## src/rtl/key_reader_pkg.sv

```systemverilog
// Shared defaults and event-entry layout for the push-button reader.
package key_reader_pkg;
  localparam int NKEYS_DEF           = 4;
  localparam int DEBOUNCE_CYCLES_DEF = 1000000;
  localparam int FIFO_DEPTH_DEF      = 4;

  // Event entry is {key, press}: press in bit 0, key index above it.
  localparam int EVT_KEY_W = $clog2(NKEYS_DEF);
  localparam int EVT_W     = EVT_KEY_W + 1;

  typedef struct packed {
    logic [EVT_KEY_W-1:0] key;
    logic                 press;
  } evt_t;

  // Key index width, kept at least 1 so a single-key build still has a field.
  function automatic int key_w(input int n);
    return (n > 1) ? $clog2(n) : 1;
  endfunction
endpackage

```

## src/rtl/key_debounce.sv

```systemverilog
// One button: 2-flop synchronizer, stability counter and debounced level.
module key_debounce #(
  parameter int DEBOUNCE_CYCLES = 8
) (
  input  logic clk_i,
  input  logic rst_ni,
  input  logic key_n_i,
  output logic level_o,
  output logic toggle_o
);
  localparam int CW = $clog2(DEBOUNCE_CYCLES + 1);

  logic [1:0]    sync_q;
  logic [CW-1:0] cnt_q, cnt_d;
  logic          level_q, level_d;
  logic          pressed;

  assign pressed = ~sync_q[1];
  assign level_o = level_q;

  // Toggle fires on the edge the counter would reach DEBOUNCE_CYCLES.
  always_comb begin
    cnt_d    = '0;
    level_d  = level_q;
    toggle_o = 1'b0;
    if (pressed != level_q) begin
      if (cnt_q == CW'(DEBOUNCE_CYCLES - 1)) begin
        level_d  = pressed;
        toggle_o = 1'b1;
      end else begin
        cnt_d = cnt_q + 1'b1;
      end
    end
  end

  always_ff @(posedge clk_i or negedge rst_ni) begin
    if (!rst_ni) begin
      sync_q  <= 2'b11;
      cnt_q   <= '0;
      level_q <= 1'b0;
    end else begin
      sync_q  <= {sync_q[0], key_n_i};
      cnt_q   <= cnt_d;
      level_q <= level_d;
    end
  end
endmodule

```

## src/rtl/key_reader.sv

```systemverilog
// Debounced push-buttons with press/release events queued in a small FIFO.
module key_reader
  import key_reader_pkg::*;
#(
  parameter int NKEYS           = NKEYS_DEF,
  parameter int DEBOUNCE_CYCLES = DEBOUNCE_CYCLES_DEF,
  parameter int FIFO_DEPTH      = FIFO_DEPTH_DEF,
  localparam int KW             = key_w(NKEYS)
) (
  input  logic             CLOCK_50,
  input  logic             KEY0,
  input  logic [NKEYS-1:0] KEY_N,
  output logic [NKEYS-1:0] key_level,
  output logic             evt_valid,
  input  logic             evt_ready,
  output logic [KW-1:0]    evt_key,
  output logic             evt_press,
  output logic             overflow,
  input  logic             clr_ovf
);
  localparam int AW = $clog2(FIFO_DEPTH);

  typedef struct packed {
    logic [KW-1:0] key;
    logic          press;
  } entry_t;

  logic [NKEYS-1:0] lvl, tog;
  logic [NKEYS-1:0] pend_q, pend_d, dir_q, dir_d;
  logic             ovf_q, ovf_d, ovf_set;
  logic [AW:0]      wr_q, rd_q;
  entry_t           mem_q [FIFO_DEPTH];
  entry_t           head;
  logic             empty, full, push, pop, gnt_any;
  logic [KW-1:0]    gidx;

  for (genvar g = 0; g < NKEYS; g++) begin : g_key
    key_debounce #(.DEBOUNCE_CYCLES(DEBOUNCE_CYCLES)) u_deb (
      .clk_i   (CLOCK_50),
      .rst_ni  (KEY0),
      .key_n_i (KEY_N[g]),
      .level_o (lvl[g]),
      .toggle_o(tog[g])
    );
  end

  assign key_level = lvl;
  assign empty     = (wr_q == rd_q);
  assign full      = (wr_q[AW] != rd_q[AW]) && (wr_q[AW-1:0] == rd_q[AW-1:0]);
  assign evt_valid = ~empty;
  assign pop       = evt_valid & evt_ready;
  assign head      = mem_q[rd_q[AW-1:0]];
  assign evt_key   = evt_valid ? head.key : '0;
  assign evt_press = evt_valid & head.press;
  assign overflow  = ovf_q;

  // Lowest-index pending key wins; a pop frees a slot for a same-cycle push.
  always_comb begin
    gnt_any = 1'b0;
    gidx    = '0;
    for (int i = NKEYS - 1; i >= 0; i--) begin
      if (pend_q[i]) begin
        gnt_any = 1'b1;
        gidx    = KW'(i);
      end
    end
    push = gnt_any && (!full || pop);
  end

  // An event is lost only when a key re-toggles before its pending one was queued.
  always_comb begin
    pend_d  = pend_q;
    dir_d   = dir_q;
    ovf_set = 1'b0;
    for (int i = 0; i < NKEYS; i++) begin
      if (push && gidx == KW'(i)) pend_d[i] = 1'b0;
      if (tog[i]) begin
        pend_d[i] = 1'b1;
        dir_d[i]  = ~lvl[i];
        if (pend_q[i] && !(push && gidx == KW'(i))) ovf_set = 1'b1;
      end
    end
    ovf_d = ovf_set ? 1'b1 : (clr_ovf ? 1'b0 : ovf_q);
  end

  always_ff @(posedge CLOCK_50 or negedge KEY0) begin
    if (!KEY0) begin
      pend_q <= '0;
      dir_q  <= '0;
      ovf_q  <= 1'b0;
      wr_q   <= '0;
      rd_q   <= '0;
    end else begin
      pend_q <= pend_d;
      dir_q  <= dir_d;
      ovf_q  <= ovf_d;
      wr_q   <= wr_q + (AW+1)'(push);
      rd_q   <= rd_q + (AW+1)'(pop);
    end
  end

  // Storage needs no reset: the head fields are masked while the queue is empty.
  always_ff @(posedge CLOCK_50) begin
    if (push) mem_q[wr_q[AW-1:0]] <= '{key: gidx, press: dir_q[gidx]};
  end
endmodule

```

## config.mk

```make
export PLATFORM = ihp-sg13g2
export DESIGN_NAME = key_reader
export DESIGN_NICKNAME = d
export VERILOG_FILES = /design/src/rtl/key_reader_pkg.sv /design/src/rtl/key_debounce.sv /design/src/rtl/key_reader.sv
export SDC_FILE = /design/constraint.sdc
export NUM_CORES = 1
export LEC_CHECK = 0
export ABC_AREA = 1
export BUFFER_PORTS_ARGS = -buffer_cell sg13g2_buf_1
export CORE_MARGIN = 20
export CORE_UTILIZATION = 50
export CTS_BUF_LIST = sg13g2_buf_16
export CTS_CLUSTER_SIZE = 5
export DETAILED_ROUTE_END_ITERATION = 16
export PLACE_DENSITY_LB_ADDON = 0.15
export SYNTH_ARGS = -nofsm -noshare
export SYNTH_HDL_FRONTEND = slang
export SYNTH_SLANG_ARGS = --single-unit
export TNS_END_PERCENT = 20
```

## constraint.sdc

```tcl
create_clock -name CLOCK_50 -period 1.7 [get_ports CLOCK_50]
set_input_delay 0.51 -clock CLOCK_50 [delete_from_list [all_inputs] [get_ports CLOCK_50]]
set_output_delay 0.51 -clock CLOCK_50 [all_outputs]
set_load 0.005 [all_outputs]
```

==> results.sh, run 1 <==
export IMPL_status="complete, but fails checks"
export IMPL_violations="fanout limit, setup timing"
export IMPL_wl_per_cell_um=20.3
export IMPL_synth_ff_type="dfrbpq_1"
export IMPL_cp_slowest_cell="dfrbpq_2"
export IMPL_max_slew_margin_rel=0.872
export IMPL_vias=4298
export IMPL_cts_sinks=119
export IMPL_fin_cells=752
export IMPL_worstSetupPathType="reg2reg"
export IMPL_p_per_area_mw_per_mm2=791
export IMPL_grt_max_degree=17
export IMPL_synth_area_leaders="dfrbpq_1 59%, nor2_1 8.7%, nor3_1 6.2%"
export IMPL_dpl_hpwl_um=10300
export IMPL_drv_fanout=1
export IMPL_crit_path_max_fanout=3
export IMPL_drive_above_1_share=0.134
export IMPL_place_inst=664
export IMPL_irDropWorstVdd_mv=17.2
export IMPL_syn_cell_area_mm2=0.00990
export IMPL_grt_pass1_wl_um=25300
export IMPL_core_area_mm2=0.0191
export IMPL_yosysTopAreaCellShare=0.589
export IMPL_slew_violations=0
export IMPL_avgSynthCellArea_um2=16.5
export IMPL_tapCellCount=0
export IMPL_die_area_mm2=0.0327
export IMPL_rsz0062_at_grt="true"
export IMPL_synth_seq_cells=119
export IMPL_antenna_found_initial=0
export IMPL_final_nets=753
export IMPL_ys_warnings_count=1
export IMPL_num_fill_cells=842
export IMPL_io_pins=17
export IMPL_n_antenna_cell=0
export IMPL_worstSetupEndpointType="flop"
export IMPL_synth_distinct_cells=27
export IMPL_worstMarginPinSlew_ns=0.320
export IMPL_die_y_um=181
export IMPL_finalCritPeriodShare=1.03
export IMPL_first_pass_iters=4
export IMPL_multi_input_area_mm2=0.00353
export IMPL_grt_util_all_layers=0.0640
export IMPL_synthToLayoutAreaGrowth_pct=30.5
export IMPL_place_congestion=0.484
export IMPL_crit_path_start_kind="flop"
export IMPL_p_leak_nw=496
export IMPL_hold_depth=0
export IMPL_fin_crit_ns=1.75
export IMPL_grt_pass1_vias=4279
export IMPL_reg2reg_depth=21
export IMPL_clock_latency_ns=0.28
export IMPL_initial_core_util=0.519
export IMPL_required_ns=1.84
export IMPL_hold_class="reg2reg"
export IMPL_cap_viol_max_count=0
export IMPL_routed_wl_um=15300
export IMPL_cpPeakStageDelay_ns=0.19
export IMPL_viasPerCell=5.72
export IMPL_cts_buffer_depth=3
export IMPL_cts_tree="built"
export IMPL_first_iter_violations=169
export IMPL_io_buffers=16
export IMPL_setup_tns_ns=-0.0719
export IMPL_hold_viol=0
export IMPL_root_buffer="buf_16"
export IMPL_seq_area_mm2=0.00583
export IMPL_synth_seq_area_share=0.589
export IMPL_setup_ws_ns=-0.0503
export IMPL_std_cell_rows=36
export IMPL_drc=0
export IMPL_gr_total_overflow=0
export IMPL_cts_buffers=49
export IMPL_synth_top_cell_by_area="dfrbpq_1"
export IMPL_postRouteAntennaNets=0
export IMPL_worst_clock_skew_ns=0.00482
export IMPL_cp_data_arrival_time_ns=1.89
export IMPL_fmax_mhz=571
export IMPL_clk_pin_slew_worst_paths_ns=0.02
export IMPL_crit_top_cell="buf_1"
export IMPL_path_cells="nand3_1 -> buf_1 -> buf_1 -> buf_1 -> buf_1 -> buf_1 -> buf_1 -> buf_1 -> buf_1 -> buf_1 -> buf_1 -> buf_1 -> buf_1 -> buf_1 -> buf_1 -> buf_1 -> buf_1 -> buf_1 -> nor2_2 -> nor2_1 -> nor3_1"
export IMPL_syn_inst=602
export IMPL_setup_viol=4
export IMPL_die_w_um=181
export IMPL_htree_levels=5
layout make-up:
cell class,count,area share
Clock buffer,49,0.172
Clock inverter,9,0.00379
Inverter,89,0.0375
Multi-Input combinational cell,383,0.273
Sequential cell,119,0.451
Tie cell,12,0.00674
Timing Repair Buffer,91,0.0561
state kept, by name, indices dropped and copies added (netlist names):
signal / count
mem_q: 12
g_key.u_deb.level_o: 4
overflow: 1
g_key.u_deb.sync_q: 8
pend_q: 4
g_key.u_deb.cnt_q: 80
rd_q: 3
wr_q: 3
dir_q: 4
per-stage QoR:
stage,utilization,total power (W),hold WS (ns),cell area [µm²],worst slack [ns]
global route,0.678,0.0105,0.189,12900,-0.212
CTS,0.666,0.0103,0.187,12700,0.000120
detailed placement,0.546,0.00474,0.184,10400,-0.00633
floorplan,-,0.00454,0.184,9980,0.145
global placement,0.546,0.00472,0.184,10400,0.0622
finish,0.678,0.0102,0.188,12900,-0.0503
cell usage in the layout (no fill, tap or decap), types with 4 or more instances in the layout:
master / synthesis / final
mux2_1: 5 / 5
o21ai_1: 18 / 18
buf_16: 0 / 49
nor2b_1: 5 / 4
nor4_1: 6 / 6
a21oi_1: 13 / 13
nand4_1: 12 / 12
nor3_1: 68 / 68
nand2_2: 8 / 10
nor2b_2: 6 / 7
xnor2_1: 12 / 12
nor3_2: 15 / 15
tiehi: 1 / 12
nand3_1: 20 / 20
buf_2: 0 / 10
dfrbpq_1: 119 / 117
inv_1: 89 / 98
nand2b_1: 8 / 8
a22oi_1: 4 / 4
nand2_1: 50 / 48
buf_1: 10 / 77
nor2_1: 119 / 118
power by group:
group	switching (W)	internal [W]
clock	0.00132	0.00418
combinational	0.000329	0.000237
sequential	0.0000890	0.00408
total	0.00174	0.00849
cells by family after synthesis:
group / share of synthesized area
buffers and inverters: 0.0562
and+or+nand+nor: 0.289
AOI/OAI and AO/OA: 0.0341
muxes: 0.00916
DFF: 0.589
xor gates and xnor gates: 0.0220
other: 0.000733
synthesized netlist by cell type (all sizes together), types with 9 or more instances:
cell    number
a21oi       13
buf         10
dfrbpq     119
inv         89
nand2       58
nand2b       9
nand3       20
nand4       12
nor2       121
nor2b       11
nor3        83
o21ai       18
xnor2       12
final timing paths:
kind	from	endpoint	slack, ns
min	g_key[0].u_deb.sync_q[0]$_DFF_PN1_	g_key[0].u_deb.sync_q[1]$_DFF_PN1_	0.19
min reg2reg	g_key[0].u_deb.sync_q[0]$_DFF_PN1_	g_key[0].u_deb.sync_q[1]$_DFF_PN1_	0.19
max reg2reg	g_key[3].u_deb.cnt_q[1]$_DFF_PN0_	g_key[3].u_deb.cnt_q[4]$_DFF_PN0_	-0.05
max	g_key[3].u_deb.cnt_q[1]$_DFF_PN0_	g_key[3].u_deb.cnt_q[4]$_DFF_PN0_	-0.05
min in group asynchronous	KEY0	g_key[3].u_deb.cnt_q[12]$_DFF_PN0_	0.61
max in group asynchronous	KEY0	g_key[2].u_deb.sync_q[0]$_DFF_PN1_	0.76
layer usage:
layer / wire, µm / up-vias / global-route usage
Metal1: - / 2325 / -
Metal2: 8690 / 1893 / 0.167
Metal3: 6270 / 78 / 0.0974
Metal4: 314 / 2 / 0.000273
Metal5: 1 / - / 0
worst max-delay path, delay by kind of cell (launching register included):
kind	cells	cell delay, ns
buf+inv	17	1.10
simple gates	4	0.31
flops	1	0.19
timing repair:
| action | CTS | global route |
|---|---|---|
| pin swaps | 1 | 9 |
| setup buffers | 3 | 27 |
| hold buffers | 0 | 0 |
| gates resized for setup | 0 | 7 |
| setup endpoints to repair | 3 | 20 |
Note: power is estimated with default switching activity, not from simulation.
==> run 2: changes to the inputs <==
ABC_AREA = 0   (was 1)
==> run 2 against run 1 <==
The flow finishes with violations (fanout limit). Clock power hardly changed. Critical path depth is 16 lower. Final area is 0.21% higher. Sequential power is 5.5% lower. Flip-flop and latch count stayed put. Final cell count is 13% lower. Routed wire length is 0.28% lower. Clock skew is 0.0018 ns lower. Synthesized cell count is 4.5% lower. Combinational power is 46% lower. Largest cell class unchanged. Critical path type is now reg2out.
==> results.sh, run 2 <==
export IMPL_status="complete, but fails checks"
export IMPL_violations="fanout limit"
export IMPL_internal_power_w=0.00821
export IMPL_drc=0
export IMPL_cts_buffer_depth=3
export IMPL_rsz0062_at_grt="false"
export IMPL_cp_top_family="simple AND/OR/NAND/NOR gates"
export IMPL_clk_pin_slew_worst_paths_ns=0.02
export IMPL_hold_viol=0
export IMPL_p_leak_nw=567
export IMPL_synth_distinct_cells=33
export IMPL_hold_class="reg2reg"
export IMPL_crit_path_max_fanout=7
export IMPL_max_slew_margin_rel=0.854
export IMPL_dpl_hpwl_um=10700
export IMPL_n_antenna_cell=0
export IMPL_routed_wl_um=15200
export IMPL_cap_viol_max_count=0
export IMPL_first_iter_violations=186
export IMPL_worstMarginPinSlew_ns=0.365
export IMPL_worstSetupPathType="reg2out"
export IMPL_drv_fanout=1
export IMPL_cts_sinks=119
export IMPL_cts_tree="built"
export IMPL_setup_tns_ns=0
export IMPL_drive_above_1_share=0.0928
export IMPL_core_area_mm2=0.0203
export IMPL_io_pins=17
export IMPL_reg2reg_from="g_key[3].u_deb.cnt_q[0]$_DFF_PN0_"
export IMPL_p_per_area_mw_per_mm2=751
export IMPL_setup_viol=0
export IMPL_worst_path_buf_inv=1
export IMPL_fin_crit_ns=1.56
export IMPL_initial_core_util=0.522
export IMPL_gr_total_overflow=0
export IMPL_hold_ws_ns=0.189
export IMPL_synth_top_cell_by_area="dfrbpq_1"
export IMPL_die_w_um=186
export IMPL_grt_pass1_wl_um=25200
export IMPL_slew_violations=0
export IMPL_synth_ff_type="dfrbpq_1"
export IMPL_setup_ws_ns=0.137
export IMPL_worst_clock_skew_ns=0.00298
export IMPL_avgSynthCellArea_um2=18.5
export IMPL_hold_buffers=0
export IMPL_die_y_um=186
export IMPL_ys_warnings_count=1
export IMPL_grt_pass1_vias=4137
export IMPL_largest_reg_flops=80
export IMPL_yosysTopAreaCellShare=0.549
export IMPL_synth_most_common_cell="dfrbpq_1"
export IMPL_clock_latency_ns=0.28
export IMPL_cpPeakStageDelay_ns=0.25
export IMPL_power_w=0.00973
export IMPL_wl_per_cell_um=23.2
export IMPL_p_sw_w=0.00152
export IMPL_cp_data_arrival_time_ns=1.05
export IMPL_finalCritPeriodShare=0.920
export IMPL_grt_max_degree=17
export IMPL_synth_seq_area_share=0.549
export IMPL_vias=3991
export IMPL_final_cell_mix="117 x dfrbpq_1, 91 x nor2_1, 49 x buf_16"
export IMPL_std_cell_rows=37
export IMPL_required_ns=1.19
export IMPL_viasPerCell=6.07
export IMPL_fmax_mhz=640
export IMPL_first_pass_iters=4
export IMPL_irDropWorstVdd_mv=6.47
export IMPL_htree_levels=5
export IMPL_antenna_found_initial=0
export IMPL_tapCellCount=0
export IMPL_synthToLayoutAreaGrowth_pct=22.1
export IMPL_path_cells="xor2_1 -> nor2_1 -> nand2_2 -> and2_1 -> buf_1"
export IMPL_root_buffer="buf_16"
export IMPL_postRouteAntennaNets=0
export IMPL_synth_seq_cells=119
export IMPL_final_common_cell="dfrbpq_1"
export IMPL_seq_power_share=0.404
export IMPL_grt_util_all_layers=0.0622
export IMPL_swShare=0.157
export IMPL_r2r_slack_ns=0.33
export IMPL_final_nets=658
export IMPL_cts_buffers=49
export IMPL_crit_start="wr_q[1]$_DFF_PN0_"
export IMPL_syn_inst=575
export IMPL_synth_area_leaders="dfrbpq_1 55%, nor2_1 6.2%, xnor2_1 5.6%"
export IMPL_min_from="g_key[3].u_deb.sync_q[0]$_DFF_PN1_"
export IMPL_io_buffers=16
export IMPL_syn_cell_area_mm2=0.0106
export IMPL_cp_slowest_cell="dfrbpq_1"
export IMPL_synth_common_cells="119 x dfrbpq_1, 91 x nor2_1, 41 x xnor2_1, 41 x xor2_1, 36 x nand2_1"
export IMPL_regMostFlops="g_key.u_deb.cnt_q"
export IMPL_die_area_mm2=0.0345
export IMPL_place_congestion=0.471
export IMPL_crit_path_start_kind="flop"
export IMPL_comb_power_share=0.031
export IMPL_place_worst_setup_slack_ns=0.264
export IMPL_worstSetupEndpointType="output port"
export IMPL_clkPwrFrac=0.565
==> run 2: changes by cell type after synthesis, sizes merged, moves of 13 or more <==
cell	delta
buf	+25
nand3	+13
xnor2	+29
nor2	-30
nor3	-70
nand2	-22
xor2	+38
inv	-65
==> run 2: cells by family after synthesis <==
group                  synth area share
XOR/XNOR                          0.112
AND/OR/NAND/NOR                   0.225
AO/OA/AOI/OAI                    0.0294
buffers and inverters            0.0469
flip-flops                        0.549
other                          0.000684
multiplexers                     0.0364
==> run 2: per-stage QoR <==
stage          cell area, µm²   util  instances
3_3_place_gp            10700  0.524        598
3_5_place_dp            10700  0.524        598
2_1_floorplan           10700      -        586
6_report                13000  0.637        657
4_1_cts                 12900  0.636        656
5_1_grt                 13000  0.637        657
==> run 2: worst reg2reg max path, stage by stage (launching register included) <==
cell and delay (ns):
dfrbpq_1 0.23, nand4_1 0.30, nor4_2 0.27, nand2_1 0.17, nand2b_1 0.20, nor2_1 0.08
==> run 2: what timing repair did <==
action / 4_1_cts / 5_1_grt
gates resized for setup: 1 / 2
hold endpoints to repair: 0 / 0
setup buffers: 0 / 1
setup endpoints to repair: 3 / 3
==> run 2: path summary, 6_finish.rpt <==
| check | to | cells past startpoint |
|---|---|---|
| worst max-delay path | evt_press | 5 |
| worst min-delay path | g_key[3].u_deb.sync_q[1]$_DFF_PN1_ | 0 |
| worst max register to register | g_key[3].u_deb.cnt_q[19]$_DFF_PN0_ | 5 |
| worst min register to register | g_key[3].u_deb.sync_q[1]$_DFF_PN1_ | 0 |
| max in group asynchronous | g_key[3].u_deb.cnt_q[14]$_DFF_PN0_ | 3 |
| min in group asynchronous | g_key[0].u_deb.cnt_q[7]$_DFF_PN0_ | 2 |
==> run 2: power groups by stage <==
stage	Sequential, W	Combinational [W]	Clock, W
6_report	0.00394	0.000303	0.00549
4_1_cts	0.00393	0.000304	0.00554
3_5_place_dp	0.00395	0.000302	0
3_3_place_gp	0.00395	0.000303	0
5_1_grt	0.00394	0.000341	0.00569
2_1_floorplan	0.00391	0.000273	0
==> run 2: area by class of cell <==
type / count / area [µm²]
fillers: 953 / 7390
flip-flops and latches: 119 / 5830
multi-input cells: 396 / 4280
clock buffers: 49 / 2220
repair buffers: 48 / 352
inverters: 24 / 131
tie cells: 12 / 87.1
clock inverters: 9 / 49.0
==> run 2: routing by layer <==
metal,vias to the layer above,wire [µm],track usage
Metal1,2160,-,-
Metal2,1797,8530,0.158
Metal3,34,6580,0.0972
Metal4,0,113,0
Metal5,-,0,0
==> run 3: changes to the inputs <==
CORE_MARGIN = 22   (was 20)
clock period = 1.75 ns   (was 1.7 ns; I/O delays follow)
==> run 3 against run 2 <==
Global-route usage shrank 0.24 points. Final area grew 0.20%. Setup slack gained 0.023 ns. Combinational power shrank 2%. Via count grew 0.13%. Worst hold slack lost 0.0012 ns. Clock skew grew 0.021 ns. Critical path type unchanged. Highest routed layer unchanged. The run still ends with fanout limit unresolved.
==> results.sh, run 3 (synthesis results as in run 2) <==
export IMPL_required_ns=1.22
export IMPL_fmax_mhz=629
export IMPL_worstSetupPathType="reg2out"
export IMPL_grt_pass1_wl_um=25500
export IMPL_vias=3996
export IMPL_place_area_mm2=0.0107
export IMPL_p_per_area_mw_per_mm2=728
export IMPL_routed_wl_um=15400
export IMPL_rsz0062_at_grt="false"
export IMPL_cpPeakStageDelay_ns=0.27
export IMPL_die_y_um=190
export IMPL_hold_class="reg2reg"
export IMPL_fin_crit_ns=1.59
export IMPL_wl_per_cell_um=23.4
export IMPL_fin_util=0.621
export IMPL_crit_path_max_fanout=7
export IMPL_irDropWorstVdd_mv=12.4
export IMPL_gr_total_overflow=0
export IMPL_core_area_mm2=0.0209
export IMPL_worst_clock_skew_ns=0.0235
export IMPL_htree_levels=5
export IMPL_setup_tns_ns=0
export IMPL_place_inst=600
export IMPL_p_leak_nw=597
export IMPL_hold_viol=0
export IMPL_drive_above_1_share=0.0895
export IMPL_clk_pin_slew_worst_paths_ns=0.02
export IMPL_first_pass_iters=4
export IMPL_final_cell_mix="118 x dfrbpq_1, 91 x nor2_1, 49 x buf_16, 49 x buf_1"
export IMPL_grt_pass1_vias=4152
export IMPL_std_cell_rows=38
export IMPL_grt_max_degree=17
export IMPL_dpl_hpwl_um=10600
export IMPL_first_iter_violations=157
export IMPL_final_common_cell="dfrbpq_1"
export IMPL_root_buffer="buf_16"
export IMPL_cap_viol_max_count=0
export IMPL_final_cell_area_mm2=0.0130
export IMPL_antenna_found_initial=0
export IMPL_viasPerCell=6.06
export IMPL_io_buffers=16
export IMPL_die_w_um=190
export IMPL_fin_cells=659
export IMPL_cts_buffer_depth=3
export IMPL_io_pins=17
export IMPL_final_nets=660
export IMPL_cts_tree="built"
export IMPL_crit_path_start_kind="flop"
export IMPL_slew_violations=0
export IMPL_drv_fanout=1
export IMPL_synthToLayoutAreaGrowth_pct=22.3
export IMPL_violations="fanout limit"
export IMPL_grt_util_all_layers=0.0598
export IMPL_cts_buffers=49
export IMPL_initial_core_util=0.508
export IMPL_max_slew_margin_rel=0.865
export IMPL_clock_latency_ns=0.29
export IMPL_reg2reg_depth=5
export IMPL_drc=0
export IMPL_setup_viol=0
export IMPL_tapCellCount=0
export IMPL_finalCritPeriodShare=0.909
export IMPL_cp_data_arrival_time_ns=1.07
export IMPL_path_cells="xor2_1 -> nor2_1 -> nand2_2 -> and2_1 -> buf_1"
export IMPL_cp_slowest_cell="dfrbpq_1"
export IMPL_status="complete, but fails checks"
export IMPL_hold_buffers=0
export IMPL_n_antenna_cell=0
export IMPL_hold_depth=0
export IMPL_cts_sinks=119
export IMPL_worstSetupEndpointType="output port"
export IMPL_postRouteAntennaNets=0
export IMPL_die_area_mm2=0.0360
export IMPL_regMostFlops="g_key.u_deb.cnt_q"
export IMPL_place_congestion=0.480
export IMPL_power_w=0.00945
export IMPL_worstMarginPinSlew_ns=0.338
export IMPL_largest_reg_flops=80
-- run 3: cell count changes in the layout (fill, tap and decap cells not counted), sizes merged --
cell,delta
buf,+2
-- run 3: critical path, delay by kind of cell (launching register included) --
kind / cells / cell delay [ns]
flops: 1 / 0.27
simple gates: 3 / 0.30
xor+xnor: 1 / 0.12
buf+inv: 1 / 0.08
-- run 3: layout make-up --
class | count | area, µm²
clock buffers | 49 | 2220
clock inverters | 9 | 49.0
fillers | 1008 | 7910
inverters | 24 | 131
multi-input cells | 396 | 4280
flip-flops and latches | 119 | 5830
tie cells | 12 | 87.1
repair buffers | 50 | 379
-- run 3: metrics by stage --
step                      hold slack, ns  worst slack (ns)
final                              0.188             0.159
after global routing               0.189            0.0343
after CTS                          0.191            0.0244
after global placement             0.186             0.333
after detailed placement           0.185             0.307
after floorplan                    0.184             0.456
-- run 3: metal layers --
metal	vias to the layer above	global-route usage	wire, µm
Metal3	19	0.0946	6700
Metal1	2170	-	-
Metal2	1807	0.151	8580
Metal4	0	0	124
Metal5	-	0	0
-- run 3: final timing paths --
path / startpoint / endpoint / slack (ns)
max reg2reg: g_key[0].u_deb.cnt_q[6]$_DFF_PN0_ / g_key[0].u_deb.cnt_q[18]$_DFF_PN0_ / 0.37
max: rd_q[1]$_DFF_PN0_ / evt_key[1] / 0.16
max in group asynchronous: KEY0 / g_key[1].u_deb.cnt_q[19]$_DFF_PN0_ / 0.70
min reg2reg: g_key[1].u_deb.sync_q[0]$_DFF_PN1_ / g_key[1].u_deb.sync_q[1]$_DFF_PN1_ / 0.19
min in group asynchronous: KEY0 / g_key[0].u_deb.cnt_q[0]$_DFF_PN0_ / 0.61
min: g_key[1].u_deb.sync_q[0]$_DFF_PN1_ / g_key[1].u_deb.sync_q[1]$_DFF_PN1_ / 0.19
-- run 3: power by group --
group          internal [W]  switching, W
clock               0.00406       0.00127
combinational      0.000157      0.000140
sequential          0.00375     0.0000654
-- run 3: timing repair --
item,in CTS,in global routing
endpoints found under the setup margin,0,4
gates resized for setup,0,2
setup buffers,0,1
